This design was run with modified .lib files in place of the original ASAP7 PDK's. Gate delays, capacitances and power were changed (see the excerpt below), so these are not the results of the original ASAP7. The PDK's .lef, .gds and wire RC files are unchanged.

File: src/rtl/alu_rr_scheduler_if.sv
// Bundles the two requester handshakes, the shared ALU bus and the response
// channel so the scheduler and its environment connect through one port.
interface alu_rr_scheduler_if;
  logic       req0_valid;
  logic       req0_ready;
  logic [3:0] req0_a;
  logic [3:0] req0_b;
  logic [1:0] req0_op;
  logic       req1_valid;
  logic       req1_ready;
  logic [3:0] req1_a;
  logic [3:0] req1_b;
  logic [1:0] req1_op;
  logic [3:0] alu_a;
  logic [3:0] alu_b;
  logic [1:0] alu_op;
  logic [3:0] alu_res;
  logic       alu_cout;
  logic       rsp_valid;
  logic       rsp_ready;
  logic       rsp_id;
  logic [3:0] rsp_res;
  logic       rsp_cout;
  logic       rsp_mismatch;
  logic [7:0] mismatch_cnt;

  modport slave (
    input  req0_valid, req0_a, req0_b, req0_op,
    output req0_ready,
    input  req1_valid, req1_a, req1_b, req1_op,
    output req1_ready,
    output alu_a, alu_b, alu_op,
    input  alu_res, alu_cout,
    output rsp_valid, rsp_id, rsp_res, rsp_cout, rsp_mismatch, mismatch_cnt,
    input  rsp_ready
  );

  modport master (
    output req0_valid, req0_a, req0_b, req0_op,
    input  req0_ready,
    output req1_valid, req1_a, req1_b, req1_op,
    input  req1_ready,
    input  alu_a, alu_b, alu_op,
    output alu_res, alu_cout,
    input  rsp_valid, rsp_id, rsp_res, rsp_cout, rsp_mismatch, mismatch_cnt,
    output rsp_ready
  );
endinterface

File: src/rtl/alu_rr_scheduler.sv
// Round-robin sharing of one external 4-bit ALU between two requesters, with
// a golden-model cross-check that counts results the ALU got wrong.
module alu_rr_scheduler #(
  parameter int unsigned SETTLE   = 1,
  parameter bit          CHECK_EN = 1'b1
) (
  input logic               clk,
  input logic               rst,
  alu_rr_scheduler_if.slave bus
);

  typedef enum logic [1:0] {IDLE, DRIVE, RESP} state_e;

  localparam logic [3:0] SETTLE_L = 4'(SETTLE);

  state_e     state_q, state_d;
  logic       lastGrant_q, lastGrant_d;
  logic [3:0] cnt_q, cnt_d;
  logic [3:0] aluA_q, aluA_d;
  logic [3:0] aluB_q, aluB_d;
  logic [1:0] aluOp_q, aluOp_d;
  logic       rspValid_q, rspValid_d;
  logic       rspId_q, rspId_d;
  logic [3:0] rspRes_q, rspRes_d;
  logic       rspCout_q, rspCout_d;
  logic       rspMis_q, rspMis_d;
  logic [7:0] misCnt_q, misCnt_d;

  logic       grant0, grant1;
  logic [4:0] golden;
  logic       mismatch;

  // On a tie the requester that did not win last time gets the ALU.
  assign grant0 = bus.req0_valid & (~bus.req1_valid | lastGrant_q);
  assign grant1 = bus.req1_valid & (~bus.req0_valid | ~lastGrant_q);

  assign bus.req0_ready = (state_q == IDLE) & grant0;
  assign bus.req1_ready = (state_q == IDLE) & grant1;

  always_comb begin
    golden = 5'd0;
    case (aluOp_q)
      2'b00:   golden = {1'b0, aluA_q} + {1'b0, aluB_q};
      2'b01:   golden = {1'b0, aluA_q} - {1'b0, aluB_q};
      2'b10:   golden = {1'b0, aluA_q & aluB_q};
      default: golden = {1'b0, aluA_q | aluB_q};
    endcase
  end

  assign mismatch = CHECK_EN & ({bus.alu_cout, bus.alu_res} != golden);

  always_comb begin
    state_d     = state_q;
    lastGrant_d = lastGrant_q;
    cnt_d       = cnt_q;
    aluA_d      = aluA_q;
    aluB_d      = aluB_q;
    aluOp_d     = aluOp_q;
    rspValid_d  = rspValid_q;
    rspId_d     = rspId_q;
    rspRes_d    = rspRes_q;
    rspCout_d   = rspCout_q;
    rspMis_d    = rspMis_q;
    misCnt_d    = misCnt_q;
    case (state_q)
      IDLE: begin
        if (grant0 | grant1) begin
          aluA_d      = grant1 ? bus.req1_a  : bus.req0_a;
          aluB_d      = grant1 ? bus.req1_b  : bus.req0_b;
          aluOp_d     = grant1 ? bus.req1_op : bus.req0_op;
          lastGrant_d = grant1;
          rspId_d     = grant1;
          cnt_d       = SETTLE_L;
          state_d     = DRIVE;
        end
      end
      DRIVE: begin
        // The ALU has settled once the counter reaches its last cycle.
        if (cnt_q == 4'd1) begin
          rspRes_d   = bus.alu_res;
          rspCout_d  = bus.alu_cout;
          rspMis_d   = mismatch;
          rspValid_d = 1'b1;
          cnt_d      = 4'd0;
          state_d    = RESP;
          if (mismatch && (misCnt_q != 8'hFF)) begin
            misCnt_d = misCnt_q + 8'd1;
          end
        end else begin
          cnt_d = cnt_q - 4'd1;
        end
      end
      RESP: begin
        if (bus.rsp_ready) begin
          rspValid_d = 1'b0;
          state_d    = IDLE;
        end
      end
      default: state_d = IDLE;
    endcase
  end

  always_ff @(posedge clk) begin
    if (rst) begin
      state_q     <= IDLE;
      lastGrant_q <= 1'b1;
      cnt_q       <= 4'd0;
      aluA_q      <= 4'd0;
      aluB_q      <= 4'd0;
      aluOp_q     <= 2'd0;
      rspValid_q  <= 1'b0;
      rspId_q     <= 1'b0;
      rspRes_q    <= 4'd0;
      rspCout_q   <= 1'b0;
      rspMis_q    <= 1'b0;
      misCnt_q    <= 8'd0;
    end else begin
      state_q     <= state_d;
      lastGrant_q <= lastGrant_d;
      cnt_q       <= cnt_d;
      aluA_q      <= aluA_d;
      aluB_q      <= aluB_d;
      aluOp_q     <= aluOp_d;
      rspValid_q  <= rspValid_d;
      rspId_q     <= rspId_d;
      rspRes_q    <= rspRes_d;
      rspCout_q   <= rspCout_d;
      rspMis_q    <= rspMis_d;
      misCnt_q    <= misCnt_d;
    end
  end

  assign bus.alu_a        = aluA_q;
  assign bus.alu_b        = aluB_q;
  assign bus.alu_op       = aluOp_q;
  assign bus.rsp_valid    = rspValid_q;
  assign bus.rsp_id       = rspId_q;
  assign bus.rsp_res      = rspRes_q;
  assign bus.rsp_cout     = rspCout_q;
  assign bus.rsp_mismatch = rspMis_q;
  assign bus.mismatch_cnt = misCnt_q;

endmodule
File: src/flat_wrapper.sv
// flat-port wrapper written by rule: the top's interface ports become plain ports
module alu_rr_scheduler_flat 
#(
  parameter int unsigned SETTLE   = 1,
  parameter bit          CHECK_EN = 1'b1
)
  (clk, rst, bus_req0_valid, bus_req0_a, bus_req0_b, bus_req0_op, bus_req0_ready, bus_req1_valid, bus_req1_a, bus_req1_b, bus_req1_op, bus_req1_ready, bus_alu_a, bus_alu_b, bus_alu_op, bus_alu_res, bus_alu_cout, bus_rsp_valid, bus_rsp_id, bus_rsp_res, bus_rsp_cout, bus_rsp_mismatch, bus_mismatch_cnt, bus_rsp_ready);
  alu_rr_scheduler_if bus_i ();
  input logic clk;
  input logic rst;
  input wire logic [$bits(bus_i.req0_valid)-1:0] bus_req0_valid;
  input wire logic [$bits(bus_i.req0_a)-1:0] bus_req0_a;
  input wire logic [$bits(bus_i.req0_b)-1:0] bus_req0_b;
  input wire logic [$bits(bus_i.req0_op)-1:0] bus_req0_op;
  output wire logic [$bits(bus_i.req0_ready)-1:0] bus_req0_ready;
  input wire logic [$bits(bus_i.req1_valid)-1:0] bus_req1_valid;
  input wire logic [$bits(bus_i.req1_a)-1:0] bus_req1_a;
  input wire logic [$bits(bus_i.req1_b)-1:0] bus_req1_b;
  input wire logic [$bits(bus_i.req1_op)-1:0] bus_req1_op;
  output wire logic [$bits(bus_i.req1_ready)-1:0] bus_req1_ready;
  output wire logic [$bits(bus_i.alu_a)-1:0] bus_alu_a;
  output wire logic [$bits(bus_i.alu_b)-1:0] bus_alu_b;
  output wire logic [$bits(bus_i.alu_op)-1:0] bus_alu_op;
  input wire logic [$bits(bus_i.alu_res)-1:0] bus_alu_res;
  input wire logic [$bits(bus_i.alu_cout)-1:0] bus_alu_cout;
  output wire logic [$bits(bus_i.rsp_valid)-1:0] bus_rsp_valid;
  output wire logic [$bits(bus_i.rsp_id)-1:0] bus_rsp_id;
  output wire logic [$bits(bus_i.rsp_res)-1:0] bus_rsp_res;
  output wire logic [$bits(bus_i.rsp_cout)-1:0] bus_rsp_cout;
  output wire logic [$bits(bus_i.rsp_mismatch)-1:0] bus_rsp_mismatch;
  output wire logic [$bits(bus_i.mismatch_cnt)-1:0] bus_mismatch_cnt;
  input wire logic [$bits(bus_i.rsp_ready)-1:0] bus_rsp_ready;
  assign bus_i.req0_valid = bus_req0_valid;
  assign bus_i.req0_a = bus_req0_a;
  assign bus_i.req0_b = bus_req0_b;
  assign bus_i.req0_op = bus_req0_op;
  assign bus_req0_ready = bus_i.req0_ready;
  assign bus_i.req1_valid = bus_req1_valid;
  assign bus_i.req1_a = bus_req1_a;
  assign bus_i.req1_b = bus_req1_b;
  assign bus_i.req1_op = bus_req1_op;
  assign bus_req1_ready = bus_i.req1_ready;
  assign bus_alu_a = bus_i.alu_a;
  assign bus_alu_b = bus_i.alu_b;
  assign bus_alu_op = bus_i.alu_op;
  assign bus_i.alu_res = bus_alu_res;
  assign bus_i.alu_cout = bus_alu_cout;
  assign bus_rsp_valid = bus_i.rsp_valid;
  assign bus_rsp_id = bus_i.rsp_id;
  assign bus_rsp_res = bus_i.rsp_res;
  assign bus_rsp_cout = bus_i.rsp_cout;
  assign bus_rsp_mismatch = bus_i.rsp_mismatch;
  assign bus_mismatch_cnt = bus_i.mismatch_cnt;
  assign bus_i.rsp_ready = bus_rsp_ready;
  alu_rr_scheduler #(.SETTLE(SETTLE), .CHECK_EN(CHECK_EN)) u_core (.clk(clk), .rst(rst), .bus(bus_i));
endmodule
File: config.mk
export PLATFORM = asap7
export DESIGN_NAME = alu_rr_scheduler_flat
export DESIGN_NICKNAME = d
export VERILOG_FILES = /design/src/rtl/alu_rr_scheduler_if.sv /design/src/rtl/alu_rr_scheduler.sv /design/src/flat_wrapper.sv
export SDC_FILE = /design/constraint.sdc
export NUM_CORES = 1
export LEC_CHECK = 0
export BC_NLDM_LIB_FILES = /design/modified/asap7sc7p5t_AO_RVT_FF_nldm_211120.lib /design/modified/asap7sc7p5t_INVBUF_RVT_FF_nldm_220122.lib /design/modified/asap7sc7p5t_OA_RVT_FF_nldm_211120.lib /design/modified/asap7sc7p5t_SIMPLE_RVT_FF_nldm_211120.lib /design/modified/asap7sc7p5t_SEQ_RVT_FF_nldm_220123.lib
export BUFFER_PORTS_ARGS = -buffer_cell BUFx2_ASAP7_75t_R
export CELL_PAD_IN_SITES_DETAIL_PLACEMENT = 1
export CELL_PAD_IN_SITES_GLOBAL_PLACEMENT = 1
export CORE_AREA = 0.5 0.5 9.2 10.3
export CORNER = BC
export CTS_BUF_LIST = BUFx16f_ASAP7_75t_R
export DETAILED_ROUTE_END_ITERATION = 6
export DIE_AREA = 0 0 9.7 10.8
export HOLD_SLACK_MARGIN = 6.0
export PLACE_DENSITY_LB_ADDON = 0.1
export SYNTH_ARGS = -nofsm -noshare
export SYNTH_HDL_FRONTEND = slang
export SYNTH_SLANG_ARGS = --single-unit
File: constraint.sdc
# times in ps, capacitances in fF
create_clock -name clk -period 220 [get_ports clk]
set_input_delay 44 -clock clk [delete_from_list [all_inputs] [get_ports clk]]
set_output_delay 44 -clock clk [all_outputs]
set_load 1 [all_outputs]
File: asap7_excerpts/config.mk
# Excerpt of asap7/config.mk
# The design's config.mk overrides what is set with ?=.
export DONT_USE_CELLS          = *x1p*_ASAP7* *xp*_ASAP7*
export DONT_USE_CELLS          += SDF* ICG*
export PLACE_DENSITY ?= 0.60
export MIN_ROUTING_LAYER       ?= M2
export MIN_CLK_ROUTING_LAYER   ?= M4
export MAX_ROUTING_LAYER       ?= M7
File: asap7_excerpts/tech.lef
# Excerpt of asap7/lef/asap7_tech_1x_201209.lef
LAYER M1
  TYPE ROUTING ;
  DIRECTION VERTICAL ;
  PITCH 0.036 ;
  WIDTH 0.018 ;
END M1
LAYER M2
  TYPE ROUTING ;
  DIRECTION HORIZONTAL ;
  WIDTH 0.018 ;
  PITCH 0.045 0.036 ;
END M2
LAYER M3
  TYPE ROUTING ;
  DIRECTION VERTICAL ;
  PITCH 0.036 ;
  WIDTH 0.018 ;
END M3
LAYER M4
  TYPE ROUTING ;
  DIRECTION HORIZONTAL ;
  PITCH 0.048 ;
  WIDTH 0.024 ;
END M4
LAYER M5
  TYPE ROUTING ;
  DIRECTION VERTICAL ;
  PITCH 0.048 ;
  WIDTH 0.024 ;
END M5
LAYER M6
  TYPE ROUTING ;
  DIRECTION HORIZONTAL ;
  PITCH 0.064 ;
  WIDTH 0.032 ;
END M6
LAYER M7
  TYPE ROUTING ;
  DIRECTION VERTICAL ;
  PITCH 0.064 ;
  WIDTH 0.032 ;
  TYPE ROUTING ;
  DIRECTION VERTICAL ;
END M7
# Excerpt of asap7/lef/asap7sc7p5t_28_R_1x_220121a.lef
SITE asap7sc7p5t
  CLASS CORE ;
  SIZE 0.054 BY 0.270 ;
END asap7sc7p5t
File: asap7_excerpts/setRC.tcl
# Excerpt of asap7/setRC.tcl
# Resistance in kohm and capacitance in fF, per um of wire. Final timing uses extracted values instead.
set_layer_rc -layer M2 -resistance 4.62311E-02 -capacitance 1.84542E-01
set_layer_rc -layer M3 -resistance 3.63251E-02 -capacitance 1.53955E-01
set_layer_rc -layer M4 -resistance 2.03083E-02 -capacitance 1.89434E-01
set_layer_rc -layer M5 -resistance 1.93005E-02 -capacitance 1.71593E-01
set_layer_rc -layer M6 -resistance 1.18619E-02 -capacitance 1.76146E-01
set_layer_rc -layer M7 -resistance 1.25311E-02 -capacitance 1.47030E-01
set_wire_rc -signal -resistance 3.23151E-02 -capacitance 1.73323E-01
set_wire_rc -clock -resistance 5.13971E-02 -capacitance 1.44549E-01
File: asap7_excerpts/modified/cells.lib
/* modified .lib: these are not the original PDK's values */
/* An excerpt, not the whole library; the values are the modified ones that the flow read. It holds,
   for a selection of cell families, the type with the most total area after synthesis (run 1). It
   also covers part of the worst setup path after synthesis (run 1). Some of that path's arcs have
   their delay table, with only the index points near the path's slews and loads. Where several
   tables fit an arc's edges, the slowest sets its delay; tables that set no delay on this path are
   left out. Further tables are examples, with their first few index points only. All files have the
   units and conditions of the first. Everything else is left out. */
/* /design/modified/asap7sc7p5t_AO_RVT_FF_nldm_211120.lib (modified) */
library (asap7sc7p5t_AO_RVT_FF_nldm_211120) {
  delay_model : table_lookup;
  capacitive_load_unit (1,ff);
  leakage_power_unit : "1pW";
  time_unit : "1ps";
  voltage_unit : "1V";
  input_threshold_pct_fall : 50;
  input_threshold_pct_rise : 50;
  nom_voltage : 0.77;
  output_threshold_pct_fall : 50;
  output_threshold_pct_rise : 50;
  slew_lower_threshold_pct_fall : 10;
  slew_lower_threshold_pct_rise : 10;
  slew_upper_threshold_pct_fall : 90;
  slew_upper_threshold_pct_rise : 90;
  lu_table_template (delay_template_7x7_x1) {
    variable_1 : input_net_transition;
    variable_2 : total_output_net_capacitance;
  }
  cell (AO21x1_ASAP7_75t_R) {
    area : 0.08748;
    leakage_power () {
      value : 70.533;
    }
    pin (Y) {
      direction : output;
      function : "(A1 * A2) + (B)";
      timing () {
        related_pin : "A2";
        timing_sense : positive_unate;
        timing_type : combinational;
        cell_rise (delay_template_7x7_x1) {
          index_1 ("10, 20, 40");
          index_2 ("0.72, 1.44");
          values ( \
            "10.192, 11.8698", \
            "11.798, 13.5169", \
            "13.7956, 15.5046" \
          );
        }
      }
    }
    pin (A1) {
      direction : input;
      capacitance : 0.682009;
      rise_capacitance : 0.682009;
      fall_capacitance : 0.672757;
    }
    pin (A2) {
      direction : input;
      capacitance : 0.69759;
      rise_capacitance : 0.69759;
      fall_capacitance : 0.697401;
    }
    pin (B) {
      direction : input;
      capacitance : 0.697909;
      rise_capacitance : 0.6895;
      fall_capacitance : 0.697909;
    }
  }
}
/* /design/modified/asap7sc7p5t_INVBUF_RVT_FF_nldm_220122.lib (modified) */
library (asap7sc7p5t_INVBUF_RVT_FF_nldm_211120) {
  lu_table_template (delay_template_7x7_x1) {
    variable_1 : input_net_transition;
    variable_2 : total_output_net_capacitance;
  }
  cell (BUFx2_ASAP7_75t_R) {
    area : 0.0729;
    leakage_power () {
      value : 59.1454;
    }
    pin (Y) {
      direction : output;
      function : "A";
    }
    pin (A) {
      direction : input;
      capacitance : 0.565501;
      rise_capacitance : 0.565501;
      fall_capacitance : 0.565172;
    }
  }
  cell (BUFx6f_ASAP7_75t_R) {
    area : 0.1458;
    pin (Y) {
      direction : output;
      function : "A";
      timing () {
        related_pin : "A";
        timing_sense : positive_unate;
        timing_type : combinational;
        cell_fall (delay_template_7x7_x1) {
          index_1 ("5, 10");
          index_2 ("5.76, 11.52");
          values ( \
            "11.5649, 13.9493", \
            "13.0362, 15.4382" \
          );
        }
      }
    }
    pin (A) {
      direction : input;
      capacitance : 1.3065;
      rise_capacitance : 1.3065;
      fall_capacitance : 1.30303;
    }
  }
  cell (INVx1_ASAP7_75t_R) {
    area : 0.04374;
    leakage_power () {
      value : 20.5482;
    }
    pin (Y) {
      direction : output;
      function : "!A";
    }
    pin (A) {
      direction : input;
      capacitance : 0.820459;
      rise_capacitance : 0.820414;
      fall_capacitance : 0.820459;
    }
  }
  cell (INVx6_ASAP7_75t_R) {
    area : 0.11664;
    pin (Y) {
      direction : output;
      function : "!A";
      timing () {
        related_pin : "A";
        timing_sense : negative_unate;
        timing_type : combinational;
        cell_rise (delay_template_7x7_x1) {
          index_1 ("5, 10, 20");
          index_2 ("5.76, 11.52");
          values ( \
            "3.69964, 5.41094", \
            "4.70299, 6.46118", \
            "6.13412, 8.45869" \
          );
        }
      }
    }
    pin (A) {
      direction : input;
      capacitance : 4.63984;
      rise_capacitance : 4.63984;
      fall_capacitance : 4.6371;
    }
  }
}
/* /design/modified/asap7sc7p5t_OA_RVT_FF_nldm_211120.lib (modified) */
library (asap7sc7p5t_OA_RVT_FF_nldm_211120) {
  lu_table_template (delay_template_7x7_x1) {
    variable_1 : input_net_transition;
    variable_2 : total_output_net_capacitance;
  }
  power_lut_template (power_template_7x7_x1) {
    variable_1 : input_transition_time;
    variable_2 : total_output_net_capacitance;
  }
  cell (OA211x2_ASAP7_75t_R) {
    area : 0.11664;
    leakage_power () {
      value : 75.8103;
    }
    pin (Y) {
      direction : output;
      function : "(A1 * B * C) + (A2 * B * C)";
      timing () {
        related_pin : "B";
        timing_sense : positive_unate;
        timing_type : combinational;
        when : "(A1 * A2 * C)";
        cell_fall (delay_template_7x7_x1) {
          index_1 ("5, 10");
          index_2 ("2.88, 5.76");
          values ( \
            "22.7598, 26.4183", \
            "24.0241, 27.691" \
          );
        }
      }
      internal_power () {
        related_pin : "C";
        when : "(!A1 * A2 * B)";
        rise_power (power_template_7x7_x1) {
          index_1 ("5, 10, 20");
          index_2 ("1.44, 2.88");
          values ( \
            "0.220103, 0.225857", \
            "0.218061, 0.223621", \
            "0.215528, 0.220225" \
          );
        }
      }
    }
    pin (A1) {
      direction : input;
      capacitance : 0.654811;
      rise_capacitance : 0.649333;
      fall_capacitance : 0.654811;
    }
    pin (A2) {
      direction : input;
      capacitance : 0.690207;
      rise_capacitance : 0.689781;
      fall_capacitance : 0.690207;
    }
    pin (B) {
      direction : input;
      capacitance : 0.528791;
      rise_capacitance : 0.528791;
      fall_capacitance : 0.520652;
    }
    pin (C) {
      direction : input;
      capacitance : 0.541186;
      rise_capacitance : 0.541186;
      fall_capacitance : 0.531362;
    }
  }
}
/* /design/modified/asap7sc7p5t_SIMPLE_RVT_FF_nldm_211120.lib (modified) */
library (asap7sc7p5t_SIMPLE_RVT_FF_nldm_250407) {
  lu_table_template (delay_template_7x7) {
    variable_1 : input_net_transition;
    variable_2 : total_output_net_capacitance;
  }
  power_lut_template (power_template_7x7) {
    variable_1 : input_transition_time;
    variable_2 : total_output_net_capacitance;
  }
  cell (AND2x2_ASAP7_75t_R) {
    area : 0.08748;
    cell_leakage_power : 86.82;
    leakage_power () {
      value : 86.82;
    }
    pin (Y) {
      direction : output;
      function : "(A * B)";
      internal_power () {
        related_pin : "B";
        rise_power (power_template_7x7) {
          index_1 ("5, 10, 20");
          index_2 ("1.44, 2.88, 5.76");
          values ( \
            "0.750716, 0.775785, 0.799915", \
            "0.739365, 0.761277, 0.787848", \
            "0.725079, 0.738633, 0.767094" \
          );
        }
      }
    }
    pin (A) {
      direction : input;
      capacitance : 0.599459;
      rise_capacitance : 0.599459;
      fall_capacitance : 0.58749;
    }
    pin (B) {
      direction : input;
      capacitance : 0.611632;
      rise_capacitance : 0.610707;
      fall_capacitance : 0.611632;
    }
  }
  cell (AND3x2_ASAP7_75t_R) {
    area : 0.10206;
    pin (Y) {
      direction : output;
      function : "(A * B * C)";
      timing () {
        related_pin : "C";
        timing_sense : positive_unate;
        timing_type : combinational;
        cell_rise (delay_template_7x7) {
          index_1 ("5, 10");
          index_2 ("1.44, 2.88");
          values ( \
            "13.3501, 15.2263", \
            "13.7962, 15.6697" \
          );
        }
      }
    }
    pin (A) {
      direction : input;
      capacitance : 0.693374;
      rise_capacitance : 0.692461;
      fall_capacitance : 0.693374;
    }
    pin (B) {
      direction : input;
      capacitance : 0.649075;
      rise_capacitance : 0.649075;
      fall_capacitance : 0.637431;
    }
    pin (C) {
      direction : input;
      capacitance : 0.684249;
      rise_capacitance : 0.684249;
      fall_capacitance : 0.671697;
    }
  }
  cell (FAx1_ASAP7_75t_R) {
    area : 0.20412;
    pin (CON) {
      direction : output;
      function : "(!A * !B) + (!A * !CI) + (!B * !CI)";
      timing () {
        related_pin : "B";
        timing_sense : negative_unate;
        timing_type : combinational;
        when : "(!A * CI)";
        cell_rise (delay_template_7x7) {
          index_1 ("10, 20");
          index_2 ("1.44, 2.88, 5.76");
          values ( \
            "17.3783, 23.8592, 36.579", \
            "19.9148, 26.4422, 39.2341" \
          );
        }
      }
    }
    pin (SN) {
      direction : output;
      function : "(A * B * !CI) + (A * !B * CI) + (!A * B * CI) + (!A * !B * !CI)";
    }
    pin (A) {
      direction : input;
      capacitance : 2.98319;
      rise_capacitance : 2.98319;
      fall_capacitance : 2.98044;
    }
    pin (B) {
      direction : input;
      capacitance : 3.27329;
      rise_capacitance : 3.26852;
      fall_capacitance : 3.27329;
    }
    pin (CI) {
      direction : input;
      capacitance : 2.41088;
      rise_capacitance : 2.4076;
      fall_capacitance : 2.41088;
    }
  }
  cell (MAJx2_ASAP7_75t_R) {
    area : 0.13122;
    cell_leakage_power : 127.088;
    leakage_power () {
      value : 127.088;
    }
    pin (Y) {
      direction : output;
      function : "(A * B) + (A * C) + (B * C)";
    }
    pin (A) {
      direction : input;
      capacitance : 0.96373;
      rise_capacitance : 0.96373;
      fall_capacitance : 0.963283;
    }
    pin (B) {
      direction : input;
      capacitance : 1.82602;
      rise_capacitance : 1.80989;
      fall_capacitance : 1.82602;
    }
    pin (C) {
      direction : input;
      capacitance : 1.57251;
      rise_capacitance : 1.56878;
      fall_capacitance : 1.57251;
    }
  }
  cell (NAND2x1_ASAP7_75t_R) {
    area : 0.08748;
    cell_leakage_power : 50.3857;
    leakage_power () {
      value : 50.3857;
    }
    pin (Y) {
      direction : output;
      function : "(!A) + (!B)";
      timing () {
        related_pin : "A";
        timing_sense : negative_unate;
        timing_type : combinational;
        cell_rise (delay_template_7x7) {
          index_1 ("5, 10");
          index_2 ("0.72, 1.44, 2.88");
          values ( \
            "7.91004, 9.95234, 13.9223", \
            "9.58186, 11.6364, 15.6333" \
          );
        }
      }
    }
    pin (A) {
      direction : input;
      capacitance : 1.07898;
      rise_capacitance : 1.07898;
      fall_capacitance : 1.04531;
    }
    pin (B) {
      direction : input;
      capacitance : 1.08055;
      rise_capacitance : 1.07894;
      fall_capacitance : 1.08055;
    }
  }
  cell (NOR2x1_ASAP7_75t_R) {
    area : 0.08748;
    cell_leakage_power : 32.5698;
    leakage_power () {
      value : 32.5698;
    }
    pin (Y) {
      direction : output;
      function : "(!A * !B)";
      timing () {
        related_pin : "A";
        timing_sense : negative_unate;
        timing_type : combinational;
        cell_rise (delay_template_7x7) {
          index_1 ("5, 10");
          index_2 ("0.72, 1.44, 2.88");
          values ( \
            "4.1873, 5.35312, 7.6333", \
            "4.93943, 6.14246, 8.43404" \
          );
        }
      }
    }
    pin (A) {
      direction : input;
      capacitance : 1.59058;
      rise_capacitance : 1.53702;
      fall_capacitance : 1.59058;
    }
    pin (B) {
      direction : input;
      capacitance : 1.61212;
      rise_capacitance : 1.61212;
      fall_capacitance : 1.60926;
    }
  }
  cell (OR3x1_ASAP7_75t_R) {
    area : 0.08748;
    cell_leakage_power : 74.9909;
    leakage_power () {
      value : 74.9909;
    }
    pin (Y) {
      direction : output;
      function : "(A) + (B) + (C)";
      timing () {
        related_pin : "A";
        timing_sense : positive_unate;
        timing_type : combinational;
        cell_rise (delay_template_7x7) {
          index_1 ("5, 10, 20");
          index_2 ("0.72, 1.44");
          values ( \
            "6.19103, 7.48098", \
            "7.06316, 8.35475", \
            "8.25443, 9.56462" \
          );
        }
      }
    }
    pin (A) {
      direction : input;
      capacitance : 0.895562;
      rise_capacitance : 0.895562;
      fall_capacitance : 0.89388;
    }
    pin (B) {
      direction : input;
      capacitance : 0.840066;
      rise_capacitance : 0.824;
      fall_capacitance : 0.840066;
    }
    pin (C) {
      direction : input;
      capacitance : 0.885387;
      rise_capacitance : 0.867433;
      fall_capacitance : 0.885387;
    }
  }
  cell (XNOR2x2_ASAP7_75t_R) {
    area : 0.16038;
    cell_leakage_power : 182.151;
    leakage_power () {
      value : 182.151;
    }
    pin (Y) {
      direction : output;
      function : "(A * B) + (!A * !B)";
      timing () {
        related_pin : "B";
        timing_sense : non_unate;
        timing_type : combinational;
        cell_rise (delay_template_7x7) {
          index_1 ("10, 20, 40");
          index_2 ("1.44, 2.88");
          values ( \
            "17.8334, 19.6916", \
            "19.9935, 21.8505", \
            "22.9469, 24.8058" \
          );
        }
      }
    }
    pin (A) {
      direction : input;
      capacitance : 1.17964;
      rise_capacitance : 1.17265;
      fall_capacitance : 1.17964;
    }
    pin (B) {
      direction : input;
      capacitance : 1.10563;
      rise_capacitance : 1.10563;
      fall_capacitance : 1.00086;
    }
  }
}
/* /design/modified/asap7sc7p5t_SEQ_RVT_FF_nldm_220123.lib (modified) */
library (asap7sc7p5t_SEQ_RVT_FF_nldm_220123) {
  lu_table_template (delay_template_7x7) {
    variable_1 : input_net_transition;
    variable_2 : total_output_net_capacitance;
  }
  power_lut_template (passive_power_template_7x1) {
    variable_1 : input_transition_time;
  }
  cell (DFFHQNx1_ASAP7_75t_R) {
    area : 0.2916;
    leakage_power () {
      value : 161.247;
    }
    pin (QN) {
      direction : output;
      function : "IQN";
      timing () {
        related_pin : "CLK";
        timing_sense : non_unate;
        timing_type : rising_edge;
        cell_fall (delay_template_7x7) {
          index_1 ("5, 10");
          index_2 ("0.72, 1.44, 2.88");
          values ( \
            "17.7216, 19.684, 22.861", \
            "18.5603, 20.5244, 23.7023" \
          );
        }
      }
    }
    pin (CLK) {
      direction : input;
      capacitance : 0.53767;
      rise_capacitance : 0.532972;
      fall_capacitance : 0.53767;
      internal_power () {
        when : "(!D * !QN)";
        fall_power (passive_power_template_7x1) {
          index_1 ("5, 10");
          values ( \
            "1.05841, 1.04987" \
          );
        }
      }
    }
    pin (D) {
      direction : input;
      capacitance : 0.639991;
      rise_capacitance : 0.639991;
      fall_capacitance : 0.637834;
    }
    ff (IQN,IQNN) {
      clocked_on : "CLK";
      next_state : "!D";
    }
  }
}
The following results are with the modified .lib, not the original.
# The excerpt's cells in the synthesized netlist (run 1)
synth_cells_by_type:
  columns: ["cell", "n", "total_area_um2"]
  rows:
  - ["DFFHQNx1", 33, 9.623]
  - ["AND2x2", 31, 2.712]
  - ["OA211x2", 20, 2.333]
  - ["OR3x1", 24, 2.100]
  - ["AO21x1", 18, 1.575]
  - ["INVx1", 34, 1.487]
  - ["BUFx2", 11, 0.802]
  - ["NOR2x1", 9, 0.787]
  - ["MAJx2", 5, 0.656]
  - ["XNOR2x2", 4, 0.642]
  - ["NAND2x1", 6, 0.525]
  - ["AND3x2", 2, 0.204]
  - ["FAx1", 1, 0.204]
  - ["BUFx6f", 1, 0.146]
  - ["INVx6", 1, 0.117]
  - ["types not in the excerpt (18)", 57, 6.955]
  - ["total", 257, 30.866]

# Cell delays on the worst setup path before layout (run 1)
# No wires, ideal clock.
synth_path_start:
  path_kind: "flip-flop to flip-flop"
  launch_clock_arrival_ps: 0.0
synth_arcs:
  columns: ["cell", "arc", "edge_in_out", "input_slew_ps", "fanout", "output_load_fF", "cell_delay_ps", "t_out_ps"]
  rows:
  - ["DFFHQNx1", "CLK -> QN", "rise -> fall", 0.0, 1, 1.30, 18.5, 18.5]
  - ["BUFx6f", "A -> Y", "fall -> fall", 9.1, 4, 8.75, 14.0, 32.5]
  - ["INVx6", "A -> Y", "fall -> rise", 9.4, 10, 8.35, 5.4, 37.9]
  - ["AO21x1", "A1 -> Y", "rise -> rise", 7.1, 1, 1.11, 10.3, 48.1]
  - ["XNOR2x2", "B -> Y", "rise -> fall", 7.5, 2, 5.10, 25.4, 73.6]
  - ["FAx1", "B -> CON", "fall -> rise", 14.3, 2, 1.93, 20.7, 94.2]
  - ["XNOR2x2", "B -> Y", "rise -> rise", 33.0, 1, 1.84, 22.4, 116.7]
  - ["XNOR2x1", "B -> Y", "rise -> rise", 8.7, 1, 0.70, 12.3, 128.9]
  - ["AO21x1", "A2 -> Y", "rise -> rise", 12.4, 1, 1.11, 11.5, 140.4]
  - ["XNOR2x2", "B -> Y", "rise -> fall", 7.6, 1, 0.52, 19.3, 159.7]
  - ["OA211x2", "B -> Y", "fall -> fall", 5.2, 5, 4.69, 25.1, 184.8]
  - ["AOI211x1", "A2 -> Y", "fall -> rise", 15.4, 5, 4.46, 19.0, 203.9]
  - ["AO21x1", "A2 -> Y", "rise -> rise", 33.9, 1, 0.68, 13.1, 216.9]
  - ["AND3x2", "C -> Y", "rise -> rise", 6.1, 1, 0.64, 12.4, 229.4]
synth_capture:
  arrival_time_ps: 229.4
  required_time_ps: 211.8
  slack_ps: -17.5

The following results are with the modified .lib, not the original.
==> results of run 1 <==
[cells by family (layout without fill, tap and decap cells)]
family,count (synthesis),after routing,share of synthesized area
xor+xnor,8,8,0.0425
simple gates,93,93,0.281
flops,33,33,0.312
buf+inv,49,115,0.0883
compound gates,68,68,0.248
fa+ha+maj,6,6,0.0279
[flip-flops by register name, indices dropped and copies added (netlist names)]
| signal | count |
|---|---|
| u_core.bus.alu_a | 4 |
| u_core.lastGrant_q | 1 |
| u_core.bus.alu_b | 4 |
| u_core.bus.alu_op | 2 |
| u_core.cnt_q | 4 |
| u_core.bus.rsp_cout | 1 |
| u_core.bus.rsp_id | 1 |
| u_core.bus.rsp_valid | 1 |
| u_core.bus.mismatch_cnt | 8 |
| u_core.bus.rsp_res | 4 |
| u_core.bus.rsp_mismatch | 1 |
| u_core.state_q | 2 |
[synth_stat cells (2+ instances only)]
cell	number
AND2x2	31
AND3x1	7
AND3x2	2
AND4x1	3
AO21x1	18
AOI211x1	5
AOI21x1	7
BUFx2	11
BUFx3	2
DFFHQNx1	33
INVx1	34
MAJx2	5
NAND2x1	6
NOR2x1	9
NOR3x1	2
OA211x2	20
OA21x2	11
OAI21x1	4
OR2x2	2
OR3x1	24
OR4x1	4
XNOR2x1	2
XNOR2x2	4
XOR2x2	2
[stage by stage]
| step | hold WS [ps] | power, W | setup TNS (ps) |
|---|---|---|---|
| 3_5_place_dp | 26.8 | 0.000859 | -54.8 |
| 5_1_grt | 28.7 | 0.00139 | -66.9 |
| 3_3_place_gp | 27.5 | 0.000857 | -40.1 |
| 6_report | 27.3 | 0.00136 | -32.6 |
| 2_1_floorplan | 25.3 | 0.000767 | -53.0 |
| 4_1_cts | 27.3 | 0.00136 | -43.7 |
[power breakdown]
part / internal [W] / total [W] / switching (W) / leakage, nW
registers: 0.000384 / 0.000410 / 0.0000261 / 5.75
clock network: 0.000383 / 0.000495 / 0.000112 / 1.37
logic: 0.000255 / 0.000452 / 0.000197 / 16.1
total: 0.00102 / 0.00136 / 0.000335 / 23.2
[final cells by class]
type / count / area (µm²) / share of cell area
multi-input combinational: 175 / 18.6 / 0.471
sequential: 33 / 9.64 / 0.244
timing repair buffer: 72 / 5.53 / 0.140
tap: 72 / 2.10 / 0.0531
clock buffer: 6 / 1.92 / 0.0486
inverter: 35 / 1.62 / 0.0409
clock inverter: 2 / 0.117 / 0.00295
[worst paths after layout]
check / to / slack, ps / depth (start not counted)
setup reg to reg: u_core.bus.mismatch_cnt[1] / -9 / 12
setup / recovery: u_core.bus.mismatch_cnt[1] / -9 / 12
hold reg to reg: u_core.state_q[0] / 27 / 1
hold / removal: u_core.state_q[0] / 27 / 1
[per-layer routing]
layer	vias up	GRT usage
M1	1006	-
M2	1284	0.163
M3	92	0.165
M4	25	0.0262
M5	0	0.0252
M6	0	0
M7	-	0
[critical path, cell delays in order, from the launching register on]
cell and delay, ps:
DFFHQNx2 28, INVx6 4, AO21x1 10, XNOR2x2 23, FAx1 20, XNOR2x2 22
XNOR2x1 12, AO21x1 12, XNOR2x2 20, OA211x2 24, AOI211x1 20, AO21x1 14
AND3x2 13
[what timing repair did]
| action | in CTS | in global routing |
|---|---|---|
| hold buffers | 0 | 0 |
| pin swaps | 3 | 4 |
| endpoints found under the setup margin | 8 | 9 |
| resized for setup | 5 | 0 |
| setup buffers | 1 | 0 |
==> impl_metrics.env, run 1 <==
export IMPL_drv_slew=0
export IMPL_clock_skew_ps=1.75
export IMPL_syn_to_final_growth_pct=28.2
export IMPL_fin_cells=395
export IMPL_max_freq_ghz=4.37
export IMPL_io_pins=58
export IMPL_dp_hpwl_um=496
export IMPL_netlist_area_um2=30.9
export IMPL_synth_top_area_share=0.312
export IMPL_synth_seq_area_share=0.312
export IMPL_cts_max_level=2
export IMPL_cts_num_sinks=33
export IMPL_gp_congestion=0.513
export IMPL_grt_remaining_overflow=0
export IMPL_synth_fp_nets=288
export IMPL_clock_latency_ps=27
export IMPL_coreArea_um2=84.0
export IMPL_place_worst_setup_slack_ps=-11.7
export IMPL_routed_wl_um=627
export IMPL_drtIter0Drc=49
export IMPL_via_per_inst=6.09
export IMPL_power_density_mw_per_mm2=34300
export IMPL_utilization=0.471
export IMPL_ys_top_cells_by_area="DFFHQNx1 31%, AND2x2 8.8%, OA211x2 7.6%, OR3x1 6.8%, AO21x1 5.1%"
export IMPL_avgSynthCellArea_um2=0.120
export IMPL_min_from="u_core.state_q[1]"
export IMPL_gr_usage_all_layers=0.0781
export IMPL_fin_crit_sh=1.04
export IMPL_ant_nets=0
export IMPL_dp_cells=386
export IMPL_yosysUniqueCellTypes=33
export IMPL_wl_m4_um=37
export IMPL_arrival_ps=250
export IMPL_initial_core_util=0.368
export IMPL_endpoint_kind="register"
export IMPL_setup_violations=7
export IMPL_max_cap_violations=0
export IMPL_start_kind="register"
export IMPL_worst_slew_pin_slew_ps=85.8
export IMPL_clkTransAtPathRegs_ps=8
export IMPL_rsz0062_at_grt="yes"
export IMPL_slew_headroom=0.732
export IMPL_nFillCells=616
export IMPL_nNetsFinal=353
export IMPL_ys_flop_type="DFFHQNx1"
export IMPL_violations="negative setup slack"
export IMPL_layout_common_cells="57 x BUFx2, 33 x INVx1, 32 x DFFHQNx1"
export IMPL_cts_path_max_buffers=2
export IMPL_cts_tree="built"
export IMPL_wl_m3_um=308
export IMPL_status="finished with violations"
export IMPL_dr_max_layer_used="M5"
export IMPL_yosysTopAreaCell="DFFHQNx1"
export IMPL_hp_class="register to register"
export IMPL_worstPathRequired_ps=241
export IMPL_post_route_cell_area_um2=39.6
export IMPL_portBuffers=57
export IMPL_grt_max_degree=27
export IMPL_dieArea_um2=105
export IMPL_place_area_um2=37.3
export IMPL_leakagePower_nw=23.2
export IMPL_grt_first_pass_wirelength_um=1060
export IMPL_peakVddDrop_uv=9690
export IMPL_period_minus_slack_ps=229
export IMPL_drive_above_1_share=0.508
export IMPL_wl_per_cell_um=1.59
export IMPL_drc=0
export IMPL_vias=2407
export IMPL_worstSetupStartpoint="u_core.bus.alu_op[0]"
export IMPL_async_flop_share=0
export IMPL_r2r_start="u_core.bus.alu_op[0]"
export IMPL_final_hold_violation_count=0
export IMPL_yosys_warnings=1
export IMPL_final_common_cell="BUFx2"
export IMPL_m2_length_um=264
export IMPL_first_global_vias=2495
export IMPL_firstDrtPassIters=2
export IMPL_root_buffer="BUFx16f"
export IMPL_setup_ws_ps=-8.70
export IMPL_cts_buffers=5
export IMPL_path_class="register to register"
export IMPL_die_h_um=10.8
export IMPL_worst_path_max_fanout=5
export IMPL_yosys_register_bits=33
export IMPL_synth_cells=257
export IMPL_die_w_um=9.70
export IMPL_num_rows=36
export IMPL_diodes=0
Power figures use the tool's default switching activity.
==> inputs of run 2 (changes only) <==
- SETUP_SLACK_MARGIN: unset -> 15.0
The following results are with the modified .lib, not the original.
==> run 2 against run 1 <==
Effect of this change: the flow still finishes with violations (negative setup slack); setup slack better by 1.2 ps; routed wire length up 0.32%; sequential share of layout area down 0.12 points; design area up 0.52%; first-iteration DRC count up 2.0%; non-clock buffer count up 3; critical path depth unchanged; die area unchanged; total power up 0.71%; via count down 1.2%; critical endpoint unchanged; largest cell class unchanged.
==> impl_metrics.env, run 2 (synthesis results as in run 1) <==
export IMPL_grt_max_degree=27
export IMPL_cts_buffers=5
export IMPL_status="finished with violations"
export IMPL_worst_slew_pin_slew_ps=80.3
export IMPL_hold_depth=1
export IMPL_cts_num_sinks=33
export IMPL_first_global_vias=2521
export IMPL_num_rows=36
export IMPL_rsz0062_at_grt="yes"
export IMPL_peakVddDrop_uv=9680
export IMPL_drive_above_1_share=0.512
export IMPL_setup_ws_ps=-7.52
export IMPL_power_w=0.00137
export IMPL_wl_per_cell_um=1.58
export IMPL_drv_slew=0
export IMPL_routed_wl_um=629
export IMPL_max_freq_ghz=4.40
export IMPL_dp_hpwl_um=504
export IMPL_io_pins=58
export IMPL_ant_nets=0
export IMPL_reg2reg_slack_ps=-8
export IMPL_grt_remaining_overflow=0
export IMPL_cts_tree="built"
export IMPL_final_common_cell="BUFx2"
export IMPL_gp_congestion=0.520
export IMPL_power_density_mw_per_mm2=34400
export IMPL_worst_path_max_fanout=5
export IMPL_hp_class="register to register"
export IMPL_period_minus_slack_ps=228
export IMPL_layout_common_cells="57 x BUFx2, 33 x INVx1, 32 x DFFHQNx1"
export IMPL_via_per_inst=5.97
export IMPL_firstDrtPassIters=2
export IMPL_clkTransAtPathRegs_ps=8
export IMPL_diodes=0
export IMPL_slew_headroom=0.749
export IMPL_nNetsFinal=356
export IMPL_arrival_ps=248
export IMPL_place_worst_setup_slack_ps=-11.4
export IMPL_cts_path_max_buffers=2
export IMPL_final_hold_violation_count=0
export IMPL_r2r_start="u_core.bus.alu_op[0]"
export IMPL_start_kind="register"
export IMPL_multi_input_area_um2=18.6
export IMPL_coreArea_um2=84.0
export IMPL_cts_max_level=2
export IMPL_leakagePower_nw=23.3
export IMPL_grt_first_pass_wirelength_um=1080
export IMPL_rr_endpoint="u_core.bus.mismatch_cnt[1]"
export IMPL_path_class="register to register"
export IMPL_seq_area_um2=9.64
export IMPL_min_from="u_core.state_q[1]"
export IMPL_vias=2377
export IMPL_setup_violations=5
export IMPL_violations="negative setup slack"
export IMPL_syn_to_final_growth_pct=28.9
export IMPL_initial_core_util=0.368
export IMPL_clock_skew_ps=2.08
export IMPL_max_cap_violations=0
export IMPL_drtIter0Drc=50
export IMPL_gr_usage_all_layers=0.0798
export IMPL_nFillCells=597
export IMPL_drc=0
export IMPL_dieArea_um2=105
export IMPL_fin_crit_sh=1.03
export IMPL_largest_reg_flops=8
export IMPL_reg2reg_depth=12
export IMPL_endpoint_kind="register"
export IMPL_worstPathRequired_ps=241
export IMPL_whs_endpoint="u_core.state_q[0]"
export IMPL_portBuffers=57
export IMPL_die_h_um=10.8
export IMPL_die_w_um=9.70
export IMPL_clock_latency_ps=28
export IMPL_root_buffer="BUFx16f"
==> run 2: cell types whose count changed in the layout (fill, tap and decap cells not counted), sizes merged <==
| cell | previous run | this run |
|---|---|---|
| BUF | 78 | 81 |
==> run 2: through the flow <==
stage	util	setup TNS, ps	hold WS [ps]	std cells	cell area (µm²)
finish	0.474	-27.5	27.6	398	39.8
global route	0.474	-86.7	28.9	398	39.8
CTS	0.472	-36.5	27.2	397	39.6
detailed placement	0.446	-47.8	26.9	388	37.5
global placement	0.446	-32.8	27.4	388	37.5
floorplan	-	-52.6	25.3	257	30.9
==> run 2: where the power goes <==
part	total [W]	switching [W]	internal [W]
clock	0.000495	0.000111	0.000383
sequential	0.000410	0.0000265	0.000384
combinational	0.000461	0.000198	0.000264
total	0.00137	0.000335	0.00103
==> run 2: how the worst max path moves through the flow <==
stage                              start                          to  slack [ps]  depth (start not counted)
finish              u_core.bus.alu_op[0]  u_core.bus.mismatch_cnt[1]          -8                         12
global route        u_core.bus.alu_op[0]  u_core.bus.mismatch_cnt[5]         -17                         13
CTS                 u_core.bus.alu_op[0]  u_core.bus.mismatch_cnt[1]          -9                         12
detailed placement  u_core.bus.alu_op[0]  u_core.bus.mismatch_cnt[1]         -11                         13
global placement    u_core.bus.alu_op[0]  u_core.bus.mismatch_cnt[1]          -9                         13
floorplan           u_core.bus.alu_op[0]  u_core.bus.mismatch_cnt[1]         -14                         13
==> run 2: repair_timing <==
| action | 4_1_cts | 5_1_grt |
|---|---|---|
| pin swaps | 2 | 1 |
| gates resized for setup | 3 | 1 |
| setup buffers | 1 | 1 |
| hold buffers | 0 | 0 |
| gates cloned | 0 | 0 |
| endpoints found under the setup margin | 9 | 9 |
==> run 2: routing by layer <==
| layer | routed length [µm] | up-vias | share of wire | GRT usage |
|---|---|---|---|---|
| M5 | 17 | 0 | 0.027 | 0.0244 |
| M3 | 319 | 96 | 0.51 | 0.173 |
| M6 | 0 | 0 | 0 | 0 |
| M4 | 38 | 22 | 0.060 | 0.0258 |
| M2 | 253 | 1248 | 0.40 | 0.163 |
| M7 | 0 | - | 0 | 0 |
| M1 | - | 1011 | - | - |
==> run 2: cell type report <==
| class | instances | area share |
|---|---|---|
| inverters | 35 | 0.0407 |
| well taps | 72 | 0.0528 |
| repair buffers | 75 | 0.146 |
| multi-input cells | 175 | 0.467 |
| clock buffers | 6 | 0.0484 |
| clock inverters | 2 | 0.00293 |
| flip-flops and latches | 33 | 0.242 |
==> run 2: worst max-delay path, stage by stage, from the launching register on <==
cell      delay [ps]
DFFHQNx2          28
INVx6              4
AO21x1            10
XNOR2x2           23
FAx1              19
XNOR2x2           22
XNOR2x1           12
AO21x1            12
XNOR2x2           19
OA211x2           25
AOI211x1          19
AO21x1            13
AND3x2            12
==> inputs of run 3 (changes only) <==
- ABC_AREA: unset -> 1
- CORE_AREA: 0.5 0.5 9.2 10.3 -> 0.5 0.5 9.4 10.5
- DIE_AREA: 0 0 9.7 10.8 -> 0 0 9.9 11
The following results are with the modified .lib, not the original.
==> run 3 against run 2 <==
Effect of this change: die area is 4.0% higher; highest routed layer unchanged; the flow now finishes without violations; total power is 10% lower; maximum frequency is 15% higher; critical path type unchanged; largest cell class unchanged; non-clock buffer count is 10 lower.
==> impl_metrics.env, run 3 <==
export IMPL_synth_seq_area_share=0.310
export IMPL_multi_input_area_um2=18.2
export IMPL_crit_slowest_cell="FAx1"
export IMPL_power_density_mw_per_mm2=31400
export IMPL_worstPathRequired_ps=241
export IMPL_ant_nets=0
export IMPL_clock_skew_ps=2.22
export IMPL_firstDrtPassIters=2
export IMPL_dp_hpwl_um=485
export IMPL_synth_top_cells_by_count="50 x INVx1, 41 x OA21x2, 33 x DFFHQNx1, 23 x AOI21x1"
export IMPL_path_class="register to register"
export IMPL_final_hold_violation_count=0
export IMPL_portBuffers=57
export IMPL_yosysUniqueCellTypes=30
export IMPL_reg2reg_slack_ps=22
export IMPL_synth_fp_nets=304
export IMPL_hold_depth=3
export IMPL_reg2reg_depth=11
export IMPL_routed_wl_um=593
export IMPL_whs_endpoint="u_core.bus.mismatch_cnt[3]"
export IMPL_ys_top_cells_by_area="DFFHQNx1 31%, OA21x2 13%, AOI21x1 8.6%, INVx1 7.0%, AND2x2 5.3%"
export IMPL_seq_area_um2=9.64
export IMPL_tns_ps=0
export IMPL_die_h_um=11
export IMPL_rr_endpoint="u_core.bus.mismatch_cnt[1]"
export IMPL_path_cells="INVx1, XOR2x2, FAx1, AOI22x1, XOR2x2, NAND2x1, OR3x1, NOR2x1, AOI21x1, AND2x2, NOR2x1"
export IMPL_grt_remaining_overflow=0
export IMPL_synth_top_area_share=0.310
export IMPL_fin_crit_sh=0.901
export IMPL_period_minus_slack_ps=198
export IMPL_cts_buffers=5
export IMPL_first_global_vias=2429
export IMPL_drv_slew=0
export IMPL_peakVddDrop_uv=6330
export IMPL_r2r_start="u_core.bus.alu_b[1]"
export IMPL_diodes=0
export IMPL_setup_violations=0
export IMPL_avgSynthCellArea_um2=0.114
export IMPL_wl_per_cell_um=1.45
export IMPL_nFillCells=604
export IMPL_grt_max_degree=15
export IMPL_yosysMostFrequentCell="INVx1"
export IMPL_final_common_cell="BUFx2"
export IMPL_drtIter0Drc=34
export IMPL_yosys_warnings=1
export IMPL_worst_path_max_fanout=7
export IMPL_start_kind="register"
export IMPL_grtUsagem4=0.0235
export IMPL_gp_congestion=0.514
export IMPL_min_from="u_core.bus.mismatch_cnt[3]"
export IMPL_grt_first_pass_wirelength_um=1030
export IMPL_post_route_cell_area_um2=39.0
export IMPL_max_cap_violations=0
export IMPL_root_buffer="BUFx16f"
export IMPL_leakagePower_nw=21.2
export IMPL_top_usage_layer="M2"
export IMPL_drive_above_1_share=0.455
export IMPL_largest_reg_flops=8
export IMPL_hp_class="register to register"
export IMPL_worst_slew_pin_slew_ps=50.0
export IMPL_arrival_ps=219
export IMPL_endpoint_kind="register"
export IMPL_die_w_um=9.90
export IMPL_dieArea_um2=109
export IMPL_coreArea_um2=86.1
export IMPL_vias=2274
export IMPL_max_freq_ghz=5.04
export IMPL_gr_usage_m2=0.163
export IMPL_yosys_register_bits=33
export IMPL_num_rows=36
export IMPL_ys_flop_type="DFFHQNx1"
export IMPL_async_flop_share=0
export IMPL_clock_latency_ps=28
export IMPL_initial_core_util=0.361
export IMPL_place_area_um2=37.2
export IMPL_status="finished clean"
export IMPL_gr_usage_all_layers=0.0721
export IMPL_cts_path_max_buffers=2
export IMPL_drc=0
export IMPL_synth_cells=273
export IMPL_use_m3=0.143
export IMPL_slowest_delay_ps=33
export IMPL_via_per_inst=5.57
export IMPL_syn_to_final_growth_pct=25.6
export IMPL_cts_num_sinks=33
export IMPL_io_pins=58
export IMPL_slew_headroom=0.844
export IMPL_yosysTopAreaCell="DFFHQNx1"
export IMPL_rsz0062_at_grt="no"
export IMPL_netlist_area_um2=31.1
export IMPL_clkTransAtPathRegs_ps=7
export IMPL_nNetsFinal=366
export IMPL_cts_max_level=2
export IMPL_cts_tree="built"
export IMPL_layout_common_cells="57 x BUFx2, 51 x INVx1, 41 x OA21x2"
[run 3: changes by cell type after synthesis, moves of 3 or more]
cell and change:
AND3x1 +3, AOI211x1 -3, AOI21x1 +16, OAI21x1 +5, OR3x1 -19, XNOR2x2 -3, INVx1 +16, BUFx2 -4
OA21x2 +30, AND2x2 -12, MAJx2 -5, OR2x2 +5, OA211x2 -17, NOR2x1 +10
[run 3: power by group]
group / internal, W / total [W] / switching [W]
sequential: 0.000384 / 0.000407 / 0.0000229
combinational: 0.000200 / 0.000391 / 0.000192
clock: 0.000322 / 0.000427 / 0.000105
[run 3: cells by family (layout without fill, tap and decap cells)]
kind of cell               count (synthesis)  count (layout)  synth area share
AOI/OAI and AO/OA                         98              98             0.337
DFF                                       33              33             0.310
buffers and inverters                     62             125             0.104
xor gates and xnor gates                   6               6            0.0314
adders and majority gates                  1               1           0.00657
and+or+nand+nor                           73              73             0.212
[run 3: layout make-up]
| type | count | share of cell area |
|---|---|---|
| sequential | 33 | 0.247 |
| timing repair buffer | 65 | 0.126 |
| clock inverter | 3 | 0.00411 |
| multi-input combinational | 178 | 0.467 |
| clock buffer | 5 | 0.0411 |
| inverter | 52 | 0.0613 |
| tap | 72 | 0.0538 |
[run 3: worst max-delay path: cells and delay by family, from the launching register on]
family                     cells  cell delay (ps)
and+or+nand+nor                5               48
xor gates and xnor gates       2               46
adders and majority gates      1               33
AOI/OAI and AO/OA              2               28
DFF                            1               24
buffers and inverters          1               11
[run 3: worst max path at each step]
stage                                    start                    endpoint  cells past startpoint
after floorplan           u_core.bus.alu_op[0]  u_core.bus.mismatch_cnt[1]                     12
after global placement     u_core.bus.alu_b[1]  u_core.bus.mismatch_cnt[1]                     11
after detailed placement   u_core.bus.alu_b[1]  u_core.bus.mismatch_cnt[1]                     11
after CTS                  u_core.bus.alu_b[1]  u_core.bus.mismatch_cnt[1]                     11
after global routing       u_core.bus.alu_b[1]  u_core.bus.mismatch_cnt[4]                     11
final                      u_core.bus.alu_b[1]  u_core.bus.mismatch_cnt[1]                     11
[run 3: metrics by stage]
stage | hold slack (ps) | utilization | total power (W) | worst slack [ps] | instances
6_report | 26.3 | 0.453 | 0.00122 | 21.7 | 408
5_1_grt | 28.2 | 0.453 | 0.00126 | 15.3 | 408
4_1_cts | 26.6 | 0.452 | 0.00123 | 16.5 | 407
3_5_place_dp | 26.4 | 0.432 | 0.000804 | 16.5 | 399
3_3_place_gp | 26.6 | 0.432 | 0.000803 | 19.4 | 399
2_1_floorplan | 26.5 | - | 0.000737 | 16.3 | 273
[run 3: metal layers]
metal | wire (µm) | vias up
M4 | 30 | 29
M5 | 18 | 0
M3 | 284 | 75
M6 | 0 | 0
M7 | 0 | -
M2 | 260 | 1167
M1 | - | 1003
[run 3: timing repair]
item | in CTS | in global routing
hold buffers | 0 | 0
setup endpoints to repair | 0 | 2
gates resized for setup | 0 | 0
setup buffers | 0 | 1
